### src/rtl/imem_loader_pkg.sv
// Shared constants and state encoding for the instruction-memory boot loader.
// Stream layout: two length bytes, 4*N instruction bytes, then one XOR checksum byte.
package imem_loader_pkg;

    localparam int BYTE_W         = 8;
    localparam int HDR_LEN        = 2;
    localparam int BYTES_PER_WORD = 4;
    localparam int LEN_W          = HDR_LEN * BYTE_W;
    localparam int WORD_W         = BYTES_PER_WORD * BYTE_W;
    localparam int BCNT_W         = $clog2(BYTES_PER_WORD);

    typedef enum logic [2:0] {
        ST_LEN_LO,
        ST_LEN_HI,
        ST_DATA,
        ST_CSUM,
        ST_DONE,
        ST_ERROR
    } ld_state_t;

endpackage

### src/rtl/loader_word_asm.sv
// Little-endian byte-to-word assembler: the first byte lands in [7:0], the fourth in [31:24].
module loader_word_asm
    import imem_loader_pkg::*;
(
    input  logic              clock,
    input  logic              reset,
    input  logic              clear,
    input  logic              byte_en,
    input  logic [BYTE_W-1:0] in_byte,
    output logic [WORD_W-1:0] word_next,
    output logic              word_last
);

    logic [WORD_W-BYTE_W-1:0] shift_q;
    logic [BCNT_W-1:0]        bcnt_q;

    // word_next is the full word as it stands once the current byte is included
    assign word_next = {in_byte, shift_q};
    assign word_last = byte_en && (bcnt_q == BCNT_W'(BYTES_PER_WORD - 1));

    always_ff @(posedge clock or negedge reset) begin
        if (!reset) begin
            shift_q <= '0;
            bcnt_q  <= '0;
        end else if (clear) begin
            shift_q <= '0;
            bcnt_q  <= '0;
        end else if (byte_en) begin
            shift_q <= word_next[WORD_W-1:BYTE_W];
            bcnt_q  <= bcnt_q + 1'b1;
        end
    end

endmodule

### src/rtl/imem_loader.sv
// Boot loader: parses a length-prefixed byte stream into instruction-memory writes,
// verifies an XOR checksum and holds the core in reset until a load completes cleanly.
module imem_loader
    import imem_loader_pkg::*;
#(
    parameter int IMEM_DEPTH = 256,
    parameter int ADDR_W     = 8
) (
    input  logic              clock,
    input  logic              reset,
    input  logic [BYTE_W-1:0] in_data,
    input  logic              in_valid,
    output logic              in_ready,
    input  logic              restart,
    output logic              imem_we,
    output logic [ADDR_W-1:0] imem_addr,
    output logic [WORD_W-1:0] imem_wdata,
    output logic              core_hold,
    output logic              load_done,
    output logic              load_error
);

    localparam logic [LEN_W-1:0] DEPTH_L = LEN_W'(IMEM_DEPTH);

    ld_state_t         state;
    logic [LEN_W-1:0]  n_words;
    logic [BYTE_W-1:0] csum;
    logic [ADDR_W-1:0] widx;

    logic              xfer;
    logic              asm_clear;
    logic              byte_en;
    logic              word_last;
    logic              last_word;
    logic [WORD_W-1:0] word_next;
    logic [LEN_W-1:0]  len_full;

    assign xfer      = in_valid & in_ready;
    assign asm_clear = restart && ((state == ST_DONE) || (state == ST_ERROR));
    assign byte_en   = xfer && (state == ST_DATA);
    assign len_full  = {in_data, n_words[BYTE_W-1:0]};
    assign last_word = (LEN_W'(widx) == (n_words - 1'b1));

    loader_word_asm u_word_asm (
        .clock     (clock),
        .reset     (reset),
        .clear     (asm_clear),
        .byte_en   (byte_en),
        .in_byte   (in_data),
        .word_next (word_next),
        .word_last (word_last)
    );

    always_ff @(posedge clock or negedge reset) begin
        if (!reset) begin
            state      <= ST_LEN_LO;
            in_ready   <= 1'b0;
            imem_we    <= 1'b0;
            imem_addr  <= '0;
            imem_wdata <= '0;
            core_hold  <= 1'b1;
            load_done  <= 1'b0;
            load_error <= 1'b0;
            n_words    <= '0;
            csum       <= '0;
            widx       <= '0;
        end else begin
            imem_we   <= 1'b0;
            load_done <= 1'b0;
            unique case (state)
                ST_LEN_LO: begin
                    // in_ready first rises here after reset release
                    in_ready <= 1'b1;
                    if (xfer) begin
                        n_words[BYTE_W-1:0] <= in_data;
                        csum                <= csum ^ in_data;
                        state               <= ST_LEN_HI;
                    end
                end
                ST_LEN_HI: begin
                    if (xfer) begin
                        n_words <= len_full;
                        csum    <= csum ^ in_data;
                        if (len_full == '0) begin
                            state <= ST_CSUM;
                        end else if (len_full > DEPTH_L) begin
                            state      <= ST_ERROR;
                            in_ready   <= 1'b0;
                            load_error <= 1'b1;
                        end else begin
                            state <= ST_DATA;
                        end
                    end
                end
                ST_DATA: begin
                    if (xfer) begin
                        csum <= csum ^ in_data;
                        if (word_last) begin
                            imem_we    <= 1'b1;
                            imem_addr  <= widx;
                            imem_wdata <= word_next;
                            widx       <= widx + 1'b1;
                            // in_ready stays high so the write overlaps the checksum cycle
                            if (last_word) begin
                                state <= ST_CSUM;
                            end
                        end
                    end
                end
                ST_CSUM: begin
                    if (xfer) begin
                        in_ready <= 1'b0;
                        if (in_data == csum) begin
                            state     <= ST_DONE;
                            load_done <= 1'b1;
                            core_hold <= 1'b0;
                        end else begin
                            state      <= ST_ERROR;
                            load_error <= 1'b1;
                        end
                    end
                end
                ST_DONE, ST_ERROR: begin
                    in_ready <= 1'b0;
                    if (restart) begin
                        state      <= ST_LEN_LO;
                        in_ready   <= 1'b1;
                        core_hold  <= 1'b1;
                        load_error <= 1'b0;
                        n_words    <= '0;
                        csum       <= '0;
                        widx       <= '0;
                    end
                end
                default: begin
                    state     <= ST_LEN_LO;
                    in_ready  <= 1'b0;
                    core_hold <= 1'b1;
                end
            endcase
        end
    end

endmodule

### config.mk
export PLATFORM = asap7
export DESIGN_NAME = imem_loader
export DESIGN_NICKNAME = d
export VERILOG_FILES = /design/src/rtl/imem_loader_pkg.sv /design/src/rtl/loader_word_asm.sv /design/src/rtl/imem_loader.sv
export SDC_FILE = /design/constraint.sdc
export NUM_CORES = 1
export LEC_CHECK = 0
export ABC_AREA = 1
export BUFFER_PORTS_ARGS = -buffer_cell BUFx2_ASAP7_75t_R
export CAP_MARGIN = 5
export CORE_UTILIZATION = 54
export CORNER = WC
export CTS_CLUSTER_DIAMETER = 8
export DETAILED_ROUTE_END_ITERATION = 16
export PLACE_DENSITY = 0.85
export SYNTH_ARGS = -nofsm -noshare
export SYNTH_HDL_FRONTEND = slang
export SYNTH_HIERARCHICAL = 1
export SYNTH_MINIMUM_KEEP_SIZE = 0
export SYNTH_SLANG_ARGS = --single-unit
export TNS_END_PERCENT = 20
### constraint.sdc
# times in ps, capacitances in fF
create_clock -name clock -period 530 [get_ports clock]
set_input_delay 26.5 -clock clock [delete_from_list [all_inputs] [get_ports clock]]
set_output_delay 26.5 -clock clock [all_outputs]
set_load 2 [all_outputs]
==> metrics.md, run 1 <==
| Metric | Value |
|---|---|
| Share of layout cells above drive strength 1 | 22.4% |
| Slew Viols, Final | 0 |
| Flop-to-flop setup slack | approximately 11 ps |
| Hold Crit Depth | 3 |
| Die width | 14.4 um |
| DR vias/cell | between 6 and 7 |
| Post-DP HPWL | ~1100 um |
| Syn Inst Count | 593 |
| Largest net degree at the start of global routing | 53 |
| Critical Path AT | 586 ps |
| Initial Utilization | 55.3% |
| Detailed Routing Iterations Pass 1 | 4 |
| Placeable core area | 150 um2 |
| CP max stage delay | 106 ps |
| Pwr per Cell Area | just under 9000 mW/mm2 |
| WL final | 1550 um |
| CTS Buf Count | 9 |
| DRC | 0 |
| Library cells used by synthesis | 34 |
| WHS Endpoint | imem_wdata[28] |
| Die area | 207 um2 |
| GP Congestion | 0.555 |
| Critical R2R Capture | imem_addr[0] |
| Setup Fix Bufs, Post-CTS | 0 |
| Clk buf depth | 2 |
| First-pass GRT wire length | ~2500 um |
| Layout Skew | 7.80 ps |
| Reg2reg start | state[1] |
| Fin Setup TNS | 0 ps |
| Worst-path cell chain | INVx2, AND3x2, AND2x2, AND2x2, AND3x1, BUFx2, BUFx8, OA21x2 |
| Setup repair after global routing missed its margin | false |
| Number of global-route vias before repair | 5079 |
| Achievable frequency | ~1.9 GHz |
| Max Cap Violations | 0 |
| CP startpoint kind | flip-flop |
| ANT nets after route | 0 |
| Root Buffer | BUFx4 |
| Die Y | 14.4 um |
| CTS clk-pin slew, worst paths | 45 ps |
| Via Count | 5522 |
| IO buf count | 56 |
| Setup Crit Path Kind | flip-flop to flip-flop |
| Worst r2r path cells | 8 |
| Area delta synth->final | 16.5% |
| # diodes | 0 |
| Max VDD drop | 2.38 mV |
| Gr usage total | 9.27% |
| Clock sinks | 106 |
| Max FO, Critical Path | 47 |
| CTS tree | done |
| Synthesized area per cell | about 0.14 um2 |
| Setup crit end kind | flip-flop |
| Skew-Pair Late Insertion Delay | 97 ps |
| Pin slew with the least headroom to its limit | 158 ps |
| Critical Path RT | 598 ps |
| Site Rows | 45 |
| Ports | 57 |
| Final period util | 97.9% |
| Worst hold path class | input port to flip-flop |
| DR iter-0 viols | 111 |
| Synthesized flop and latch total | 106 |
| Wire per inst | 1.78 um |
| Overflow after GRT | 0 |
| Ys Warns | 33 |
| Crit-path slowest cell | DFFASRHQNx1 |
| Setup-failing EPs final | 0 |
| H-tree depth | 3 |
| Leak pwr | 901 nW |
| Rel. slew slack | 50.6% |
| Hold path startpoint | in_data[4] |
| Final hold violation count | 0 |
| Post-synthesis sequential area ratio | 48.5% |
| Worst path most repeated cell | AND2x2 |
| Cell area after synthesis | between 80 and 90 um2 |
| Status | completed |
| Nets | 789 |
| Power Total | 0.000840 W |
| Tmin final | 519 ps |
-- how the worst max path moves through the flow --
stage / depth (start not counted) / endpoint / from / slack [ps]
after floorplan: 9 / widx[2] / state[1] / 15
after global placement: 8 / imem_addr[7] / state[1] / 34
after detailed placement: 8 / imem_addr[0] / state[1] / 25
after CTS: 8 / imem_addr[0] / state[1] / 17
after global routing: 8 / imem_addr[0] / state[1] / 1
final: 8 / imem_addr[0] / state[1] / 11
-- Yosys cell counts (all sizes together) --
library cell | number | share of area (%)
INV | 139 | 7.4
DFFASRHQN | 106 | 49
NOR2 | 70 | 7.5
AO21 | 65 | 6.9
NAND2 | 34 | 3.9
AND3 | 29 | 3.1
BUF | 28 | 3.4
OAI22 | 24 | 4.2
XOR2 | 17 | 3.3
OA21 | 12 | 1.5
AND2 | 10 | 1.1
OAI21 | 10 | 1.4
XNOR2 | 10 | 1.9
AO22 | 8 | 1.3
NAND3 | 8 | 1.6
AOI21 | 6 | 0.85
OR3 | 5 | 0.53
AND4 | 2 | 0.25
OA211 | 2 | 0.28
OR4 | 2 | 0.25
TIEHI | 2 | 0.11
AO32 | 1 | 0.14
AOI211 | 1 | 0.21
NOR3 | 1 | 0.19
OR2 | 1 | 0.11
-- report_power, final --
group,leakage [nW],total (W),switching (W),internal (W)
Sequential,267,0.000339,0.0000670,0.000272
Clock,29.8,0.000102,0.0000621,0.0000396
Combinational,605,0.000399,0.000206,0.000193
Total,901,0.000840,0.000335,0.000504
-- cell type report --
type	count	area [um2]
inverters	139	6.15
clock buffers	12	1.34
flip-flops and latches	106	40.2
tie cells	106	4.64
clock inverters	4	0.423
repair buffers	97	7.58
multi-input cells	318	33.5
fillers	685	53.1
well taps	90	2.62
-- routing by layer --
metal	up-vias	track usage [%]	wire, um
M7	-	0	0
M5	0	2.61	37
M1	2089	-	-
M6	0	0	0
M3	378	19.3	799
M2	3021	21.5	533
M4	34	1.97	181
-- flip-flops by register name (all words and copies together) (netlist names), 2 cells and up --
signal	flops
u_word_asm/bcnt_q	2
csum	8
state	3
n_words	16
u_word_asm/shift_q	24
imem_addr	8
widx	8
imem_wdata	32
-- kinds of logic (layout without fill, tap and decap cells) --
family | after synthesis | after routing | synth area share (%)
AND/OR/NAND/NOR | 162 | 162 | 18.5
flip-flops | 106 | 106 | 48.5
buffers and inverters | 167 | 252 | 10.9
AO/OA/AOI/OAI | 129 | 129 | 16.7
XOR/XNOR | 27 | 27 | 5.27
other | 2 | 106 | 0.106
-- stage by stage --
step / area [um2] / utilization, % / setup slack (ps) / instances / hold WS [ps]
floorplan: 87.3 / - / 14.5 / 697 / -16.3
global placement: 92.7 / 62.0 / 34.5 / 831 / 78.1
detailed placement: 92.7 / 62.0 / 24.8 / 831 / 79.5
CTS: 96.3 / 64.4 / 17.2 / 870 / 0.746
global route: 96.5 / 64.5 / 1.38 / 872 / 0.241
finish: 96.5 / 64.5 / 11.3 / 872 / 1.99
-- timing repair --
item,4_1_cts,5_1_grt
hold buffers,23,2
endpoints found under the setup margin,0,2
hold endpoints to repair,84,2
-- layout by cell type (no fill, tap or decap), drive strengths merged, types with 12 or more instances in the layout --
master     count
OAI22         24
OA21          12
DFFASRHQN    106
INV          143
XOR2          17
NAND2         34
BUF          109
TIEHI        106
NOR2          70
AO21          65
AND3          29
-- worst max-delay path, delay by kind of cell, from the launching register on --
kind	cells	cell delay, ps
buffers and inverters	3	154
DFF	1	106
and+or+nand+nor	4	171
AOI/OAI and AO/OA	1	50
(Power assumes the default switching activity.)
==> inputs of run 2 (changes only) <==
--- a/config.mk
+++ b/config.mk
@@ -6,12 +6,12 @@
 export NUM_CORES = 1
 export LEC_CHECK = 0
 export ABC_AREA = 1
-export BUFFER_PORTS_ARGS = -buffer_cell BUFx2_ASAP7_75t_R
 export CAP_MARGIN = 5
-export CORE_UTILIZATION = 54
+export CORE_UTILIZATION = 57
 export CORNER = WC
 export CTS_CLUSTER_DIAMETER = 8
 export DETAILED_ROUTE_END_ITERATION = 16
+export DONT_BUFFER_PORTS = 1
 export PLACE_DENSITY = 0.85
 export SYNTH_ARGS = -nofsm -noshare
 export SYNTH_HDL_FRONTEND = slang
==> metrics.md, run 2 (same netlist as run 1, synthesis figures left out) <==
| Metric | Value |
|---|---|
| IO buf count | 0 (-100%) |
| Die area | 197 um2 (-4.5%) |
| Share of layout cells above drive strength 1 | 18.5% (-3.9 points) |
| GR Layer Usage M2 | 23.5% (+2.0 points) |
| GR Layer Usage M3 | 18.6% (-0.66 points) |
| H-tree depth | 3 (unchanged) |
| Critical Path RT | 625 ps (+28 ps) |
| Hold path startpoint | in_data[4] |
| Max VDD drop | 2.55 mV (+7.3%) |
| Flop pwr share | 41.6% (+1.2 points) |
| Clock sinks | 106 (unchanged) |
| Final WS setup | 15.1 ps (+3.79 ps) |
| Die Y | 14.1 um (-2.3%) |
| Multi-input gate area | 33.5 um2 (unchanged) |
| Max FO, Critical Path | 42 (-11%) |
| Layout Skew | 8.09 ps (+0.293 ps) |
| CTS clk-pin slew, worst paths | 44 ps (about the same) |
| CTS tree | done |
| Achievable frequency | 1.94 GHz (+0.74%) |
| Setup-failing EPs final | 0 (unchanged) |
| Rel. slew slack | 15.2% (-35 points) |
| Tmin final | 515 ps (-3.79 ps) |
| CTS Buf Count | 9 (unchanged) |
| Top Registers | imem_wdata x32, u_word_asm/shift_q x24, n_words x16 |
| Setup repair after global routing missed its margin | false |
| Post-DP HPWL | 1050 um (-6.1%) |
| Worst hold path class | input port to flip-flop |
| Wire per inst | 1.79 um (+0.77%) |
| Number of global-route vias before repair | 4998 (-1.6%) |
| Final hold violation count | 0 (unchanged) |
| Busiest grt layer | M2 |
| WL M3 | 717 um (-10%) |
| Top delay family on crit path | simple AND/OR/NAND/NOR gates |
| # diodes | 0 (unchanged) |
| Via Count | 5497 (-0.45%) |
| Skew-Pair Late Insertion Delay | 98 ps (+2 ps) |
| CP max stage delay | 107 ps (about the same) |
| Hold Crit Depth | 3 (unchanged) |
| Buf/Inv on CP | 3 (unchanged) |
| Critical Path AT | 610 ps (+24 ps) |
| ANT nets after route | 0 (unchanged) |
| DRC | 0 (unchanged) |
| Reg2reg start | state[1] |
| Slew Viols, Final | 0 (unchanged) |
| Max Cap Violations | 0 (unchanged) |
| Final period util | 97.2% (-0.71 points) |
| Largest net degree at the start of global routing | 106 (+100%) |
| Clock network power share | 11.3% (-0.8 points) |
| Crit-path slowest cell | DFFASRHQNx1 |
| Root Buffer | BUFx4 |
| M2 wire length | 535 um (+0.38%) |
| Commonest non-fill, non-tap cell in the layout | INVx1 |
| CP startpoint kind | flip-flop |
| WL M4 | 202 um (+12%) |
| Switch Pwr | 0.000330 W (-1.4%) |
| Pin slew with the least headroom to its limit | 271 ps (+113 ps) |
| Largest reg by FF count | imem_wdata |
| GP Congestion | 0.555 (about the same) |
| Place WS | 24.7 ps (-0.193 ps) |
| Int Pwr | 0.000482 W (-4.3%) |
| Routing usage on M4 | 2.55% (+0.58 points) |
| Critical R2R Capture | imem_wdata[17] |
| Status | completed |
| Flop-to-flop setup slack | 15 ps (+4 ps) |
| First-pass GRT wire length | 2430 um (-2.8%) |
| Clk buf depth | 2 (unchanged) |
| DR iter-0 viols | 79 (-29%) |
| Detailed Routing Iterations Pass 1 | 4 (unchanged) |
| Leak pwr | 832 nW (-7.7%) |
| Fin Setup TNS | 0 ps (unchanged) |
| Largest register FFs | 32 (unchanged) |
| Sw frac | 40.6% (+0.72 points) |
| Gr usage total | 9.64% (+0.38 points) |
| Comb pwr share | 47.1% (-0.4 points) |
| Fill cells | 713 (+4.1%) |
| Overflow after GRT | 0 (unchanged) |
| Setup Fix Bufs, Post-CTS | 0 (unchanged) |
| Initial Utilization | 58.1% (+2.8 points) |
| Setup crit end kind | flip-flop |
| Area delta synth->final | 12.8% |
| Worst-path cell chain | INVx2, AND3x2, AND2x2, AND2x2, AND3x1, BUFx6f, BUFx6f, NOR2x1, AO21x1 |
| DR vias/cell | 6.60 (+4.2%) |
| Worst r2r path cells | 9 (+1) |
| Pwr per Cell Area | 8710 mW/mm2 (about the same) |
| Setup Crit Path Kind | flip-flop to flip-flop |
| Site Rows | 44 (-2.2%) |
| Nets | 753 (-4.6%) |
| Sequential cell area | 40.2 um2 (unchanged) |
| WL final | 1490 um (-3.7%) |
| Util after Layout | 65.6% (+1.1 points) |
| Placeable core area | 142 um2 (-4.8%) |
| Die width | 14.1 um (-2.3%) |
| Most frequent cells in the layout | INVx1 (135), DFFASRHQNx1 (106), TIEHIx1 (106) |
| WHS Endpoint | imem_wdata[28] |
| Ports | 57 (unchanged) |
==> run 2: changes by cell type in the layout (fill, tap and decap cells not counted), sizes merged <==
cell and delta:
INV +1, BUF -38
==> run 2: worst max path at each step <==
stage,startpoint,endpoint,slack (ps),depth (start not counted)
5_1_grt,state[1],imem_wdata[18],2,9
4_1_cts,state[1],imem_wdata[21],22,8
6_report,state[1],imem_wdata[17],15,9
3_5_place_dp,state[1],imem_wdata[9],25,8
3_3_place_gp,state[1],imem_wdata[15],39,8
2_1_floorplan,state[1],widx[2],15,9
==> run 2: area by class of cell <==
type | count | area share [%]
Clock buffer | 10 | 1.06
Tie cell | 106 | 4.96
Sequential cell | 106 | 43.0
Timing Repair Buffer | 61 | 5.18
Tap cell | 88 | 2.75
Multi-Input combinational cell | 318 | 35.9
Clock inverter | 5 | 0.531
Inverter | 139 | 6.59
==> run 2: power groups by stage <==
stage                     Combinational [W]  Sequential, W   Clock, W
final                              0.000383       0.000338  0.0000919
after global routing               0.000403       0.000343  0.0000984
after CTS                          0.000381       0.000338  0.0000925
after detailed placement           0.000362       0.000343          0
after global placement             0.000355       0.000342          0
after floorplan                    0.000337       0.000336          0
==> run 2: per-stage QoR <==
step           cell area (um2)  total power, W  hold slack [ps]  cells
4_1_cts                   93.1        0.000812           0.0305    829
3_5_place_dp              88.2        0.000705            -2.62    770
3_3_place_gp              88.2        0.000696           -0.651    770
2_1_floorplan             87.3        0.000673            -16.3    697
6_report                  93.4        0.000813             4.91    833
5_1_grt                   93.4        0.000845            0.186    833
==> run 2: worst reg2reg max path: stages (launching register included) <==
cell,delay [ps]
DFFASRHQNx1,107
INVx2,30
AND3x2,47
AND2x2,32
AND2x2,35
AND3x1,51
BUFx6f,55
BUFx6f,78
NOR2x1,42
AO21x1,37
==> run 2: metal layers <==
layer / part of all wire, % / up-vias
M7: 0 / -
M2: 36 / 3028
M4: 14 / 40
M1: - / 2016
M3: 48 / 413
M6: 0 / 0
M5: 2.5 / 0
==> run 2: what timing repair did <==
item,CTS,global route
endpoints found under the setup margin,0,0
hold buffers,44,4
endpoints found under the hold margin,150,4
==> inputs of run 3 (changes only) <==
==> constraint.sdc (replaced) <==
# times in ps, capacitances in fF
create_clock -name clock -period 434 [get_ports clock]
set_input_delay 21.7 -clock clock [delete_from_list [all_inputs] [get_ports clock]]
set_output_delay 21.7 -clock clock [all_outputs]
set_load 0.5 [all_outputs]
==> metrics.md, run 3 (same netlist as run 1, synthesis figures left out) <==
| Metric | Value |
|---|---|
| First-pass GRT wire length | 2570 um (+5.8%) |
| Clock network power share | 12.0% (+0.7 points) |
| Comb pwr share | 48.9% (+1.8 points) |
| Failing checks | setup timing |
| CTS tree | done |
| Wire per inst | 1.82 um (+1.5%) |
| Pwr per Cell Area | 10500 mW/mm2 (+21%) |
| Non-filler cells, final | 879 (+5.5%) |
| Final WS setup | -25.7 ps (-40.8 ps) |
| DR vias/cell | 6.46 (-2.2%) |
| Nets | 798 (+6.0%) |
| Max Cap Violations | 0 (unchanged) |
| Most frequent cells in the layout | INVx1 (132), DFFASRHQNx1 (106), TIEHIx1 (106) |
| DP Area | 92.4 um2 (+4.7%) |
| Largest reg by FF count | imem_wdata |
| Initial Utilization | 58.1% (unchanged) |
| Site Rows | 44 (unchanged) |
| Placeable core area | 142 um2 (unchanged) |
| Setup Crit Path Kind | flip-flop to flip-flop |
| Flop-to-flop setup slack | -26 ps (-41 ps) |
| Flop pwr share | 39.1% (-2.5 points) |
| Gr usage total | 10.2% (+0.56 points) |
| Critical Path AT | 528 ps (-82 ps) |
| Die width | 14.1 um (unchanged) |
| CTS Buf Count | 9 (unchanged) |
| Critical R2R Capture | state[2] |
| Commonest non-fill, non-tap cell in the layout | INVx1 |
| CTS clk-pin slew, worst paths | 48 ps (+3 ps) |
| Rel. slew slack | 19.2% (+4.0 points) |
| # diodes | 0 (unchanged) |
| Critical Path RT | 503 ps (-123 ps) |
| WHS Endpoint | in_ready |
| Max FO, Critical Path | 3 (-93%) |
| Slew Viols, Final | 0 (unchanged) |
| Final period util | 106% (+8.8 points) |
| Hold path startpoint | restart |
| Switch Pwr | 0.000405 W (+23%) |
| Layout Skew | 8.30 ps (+0.214 ps) |
| M2 wire length | 541 um (+1.1%) |
| Largest register FFs | 32 (unchanged) |
| Hold Crit Depth | 3 (unchanged) |
| DRC | 0 (unchanged) |
| Pin slew with the least headroom to its limit | 258 ps (-12.7 ps) |
| DR iter-0 viols | 98 (+24%) |
| WL M3 | 785 um (+9.5%) |
| Setup-failing EPs final | 2 (+2) |
| Leak pwr | 949 nW (+14%) |
| Skew-Pair Late Insertion Delay | 100 ps (about the same) |
| Ports | 57 (unchanged) |
| Largest net degree at the start of global routing | 106 (unchanged) |
| Setup crit end kind | flip-flop |
| Die Y | 14.1 um (unchanged) |
| ANT nets after route | 0 (unchanged) |
| Int Pwr | 0.000631 W (+31%) |
| GP Congestion | 0.577 (+3.9%) |
| Worst r2r path cells | 11 (+2) |
| WL M4 | 221 um (+9.4%) |
| Cells after DPL | 814 (+5.7%) |
| WL final | 1600 um (+7.1%) |
| Achievable frequency | 2.18 GHz (+12%) |
| IO buf count | 0 (unchanged) |
| Sw frac | 39.0% (-1.6 points) |
| CP startpoint kind | flip-flop |
| Tmin final | 460 ps (-55.2 ps) |
| Post-DP HPWL | 1150 um (+9.8%) |
| Area delta synth->final | 18.8% |
| Max VDD drop | 3.07 mV (+20%) |
| Cell area after layout | 98.3 um2 (+5.3%) |
| Via Count | 5674 (+3.2%) |
| H-tree depth | 3 (unchanged) |
| Clock sinks | 106 (unchanged) |
| Number of global-route vias before repair | 5121 (+2.5%) |
| Detailed Routing Iterations Pass 1 | 2 (-2) |
| Top Registers | imem_wdata x32, u_word_asm/shift_q x24, n_words x16 |
| Fill cells | 695 (-2.5%) |
| Root Buffer | BUFx4 |
| Worst hold path class | input port to flip-flop |
| Clk buf depth | 2 (unchanged) |
| Reg2reg start | n_words[1] |
| Final hold violation count | 0 (unchanged) |
| Die area | 197 um2 (unchanged) |
| Overflow after GRT | 0 (unchanged) |
| Status | finished, violations left |
| Share of layout cells above drive strength 1 | 24.1% (+5.6 points) |
| Util after Layout | 69.1% (+3.5 points) |
| Fin Setup TNS | -46.0 ps (-46.0 ps) |
| Power Total | 0.00104 W (+28%) |
| Setup repair after global routing missed its margin | true |
## run 3: worst max-delay path by stage
stage	startpoint	end	slack, ps	cells after the start
6_report	n_words[1]	state[2]	-26	11
3_5_place_dp	n_words[3]	state[0]	-22	11
4_1_cts	n_words[1]	state[0]	-23	11
2_1_floorplan	n_words[1]	state[0]	-43	11
3_3_place_gp	n_words[4]	state[0]	-16	11
5_1_grt	n_words[0]	state[2]	-40	11
## run 3: power groups by stage
stage	Combinational, W	Clock (W)	Sequential [W]
floorplan	0.000396	0	0.000411
global placement	0.000469	0	0.000409
detailed placement	0.000480	0	0.000412
CTS	0.000501	0.000125	0.000405
global route	0.000532	0.000132	0.000411
finish	0.000507	0.000124	0.000406
## run 3: layer usage
| metal | track usage (%) | vias up | share of wire (%) |
|---|---|---|---|
| M3 | 20.4 | 413 | 49 |
| M2 | 24.0 | 3097 | 34 |
| M6 | 0 | 0 | 0 |
| M7 | 0 | - | 0 |
| M4 | 2.41 | 57 | 14 |
| M1 | - | 2107 | - |
| M5 | 3.36 | 0 | 3.2 |
## run 3: critical path, stage by stage (launching register included)
cell and delay [ps]:
DFFASRHQNx1 117, NAND2x2 38, NOR2x1 36, NAND2x2 33, NOR2x1 30, XOR2x2 55
NAND2x1 15, NOR2x1 17, NAND2x1 16, OAI21x1 29, NAND2x1 21, OAI21x1 21
## run 3: repair_timing
| action | CTS | global route |
|---|---|---|
| pin swaps | 4 | 1 |
| hold buffers | 44 | 1 |
| endpoints found under the setup margin | 17 | 52 |
| setup buffers | 3 | 1 |
| hold endpoints to repair | 151 | 1 |
## run 3: per-stage QoR
stage	hold slack [ps]	setup slack, ps
detailed placement	-8.20	-21.9
CTS	1.20	-22.9
finish	8.59	-25.7
floorplan	-21.1	-43.4
global placement	-5.58	-16.4
global route	0.580	-39.9
## run 3: layout make-up
type / instances / area, um2 / share of cell area (%)
sequential: 106 / 40.2 / 40.9
multi-input combinational: 318 / 33.9 / 34.5
timing repair buffer: 106 / 8.89 / 9.04
inverter: 139 / 6.21 / 6.32
tie: 106 / 4.64 / 4.71
tap: 88 / 2.57 / 2.61
clock buffer: 11 / 1.20 / 1.22
clock inverter: 5 / 0.773 / 0.786
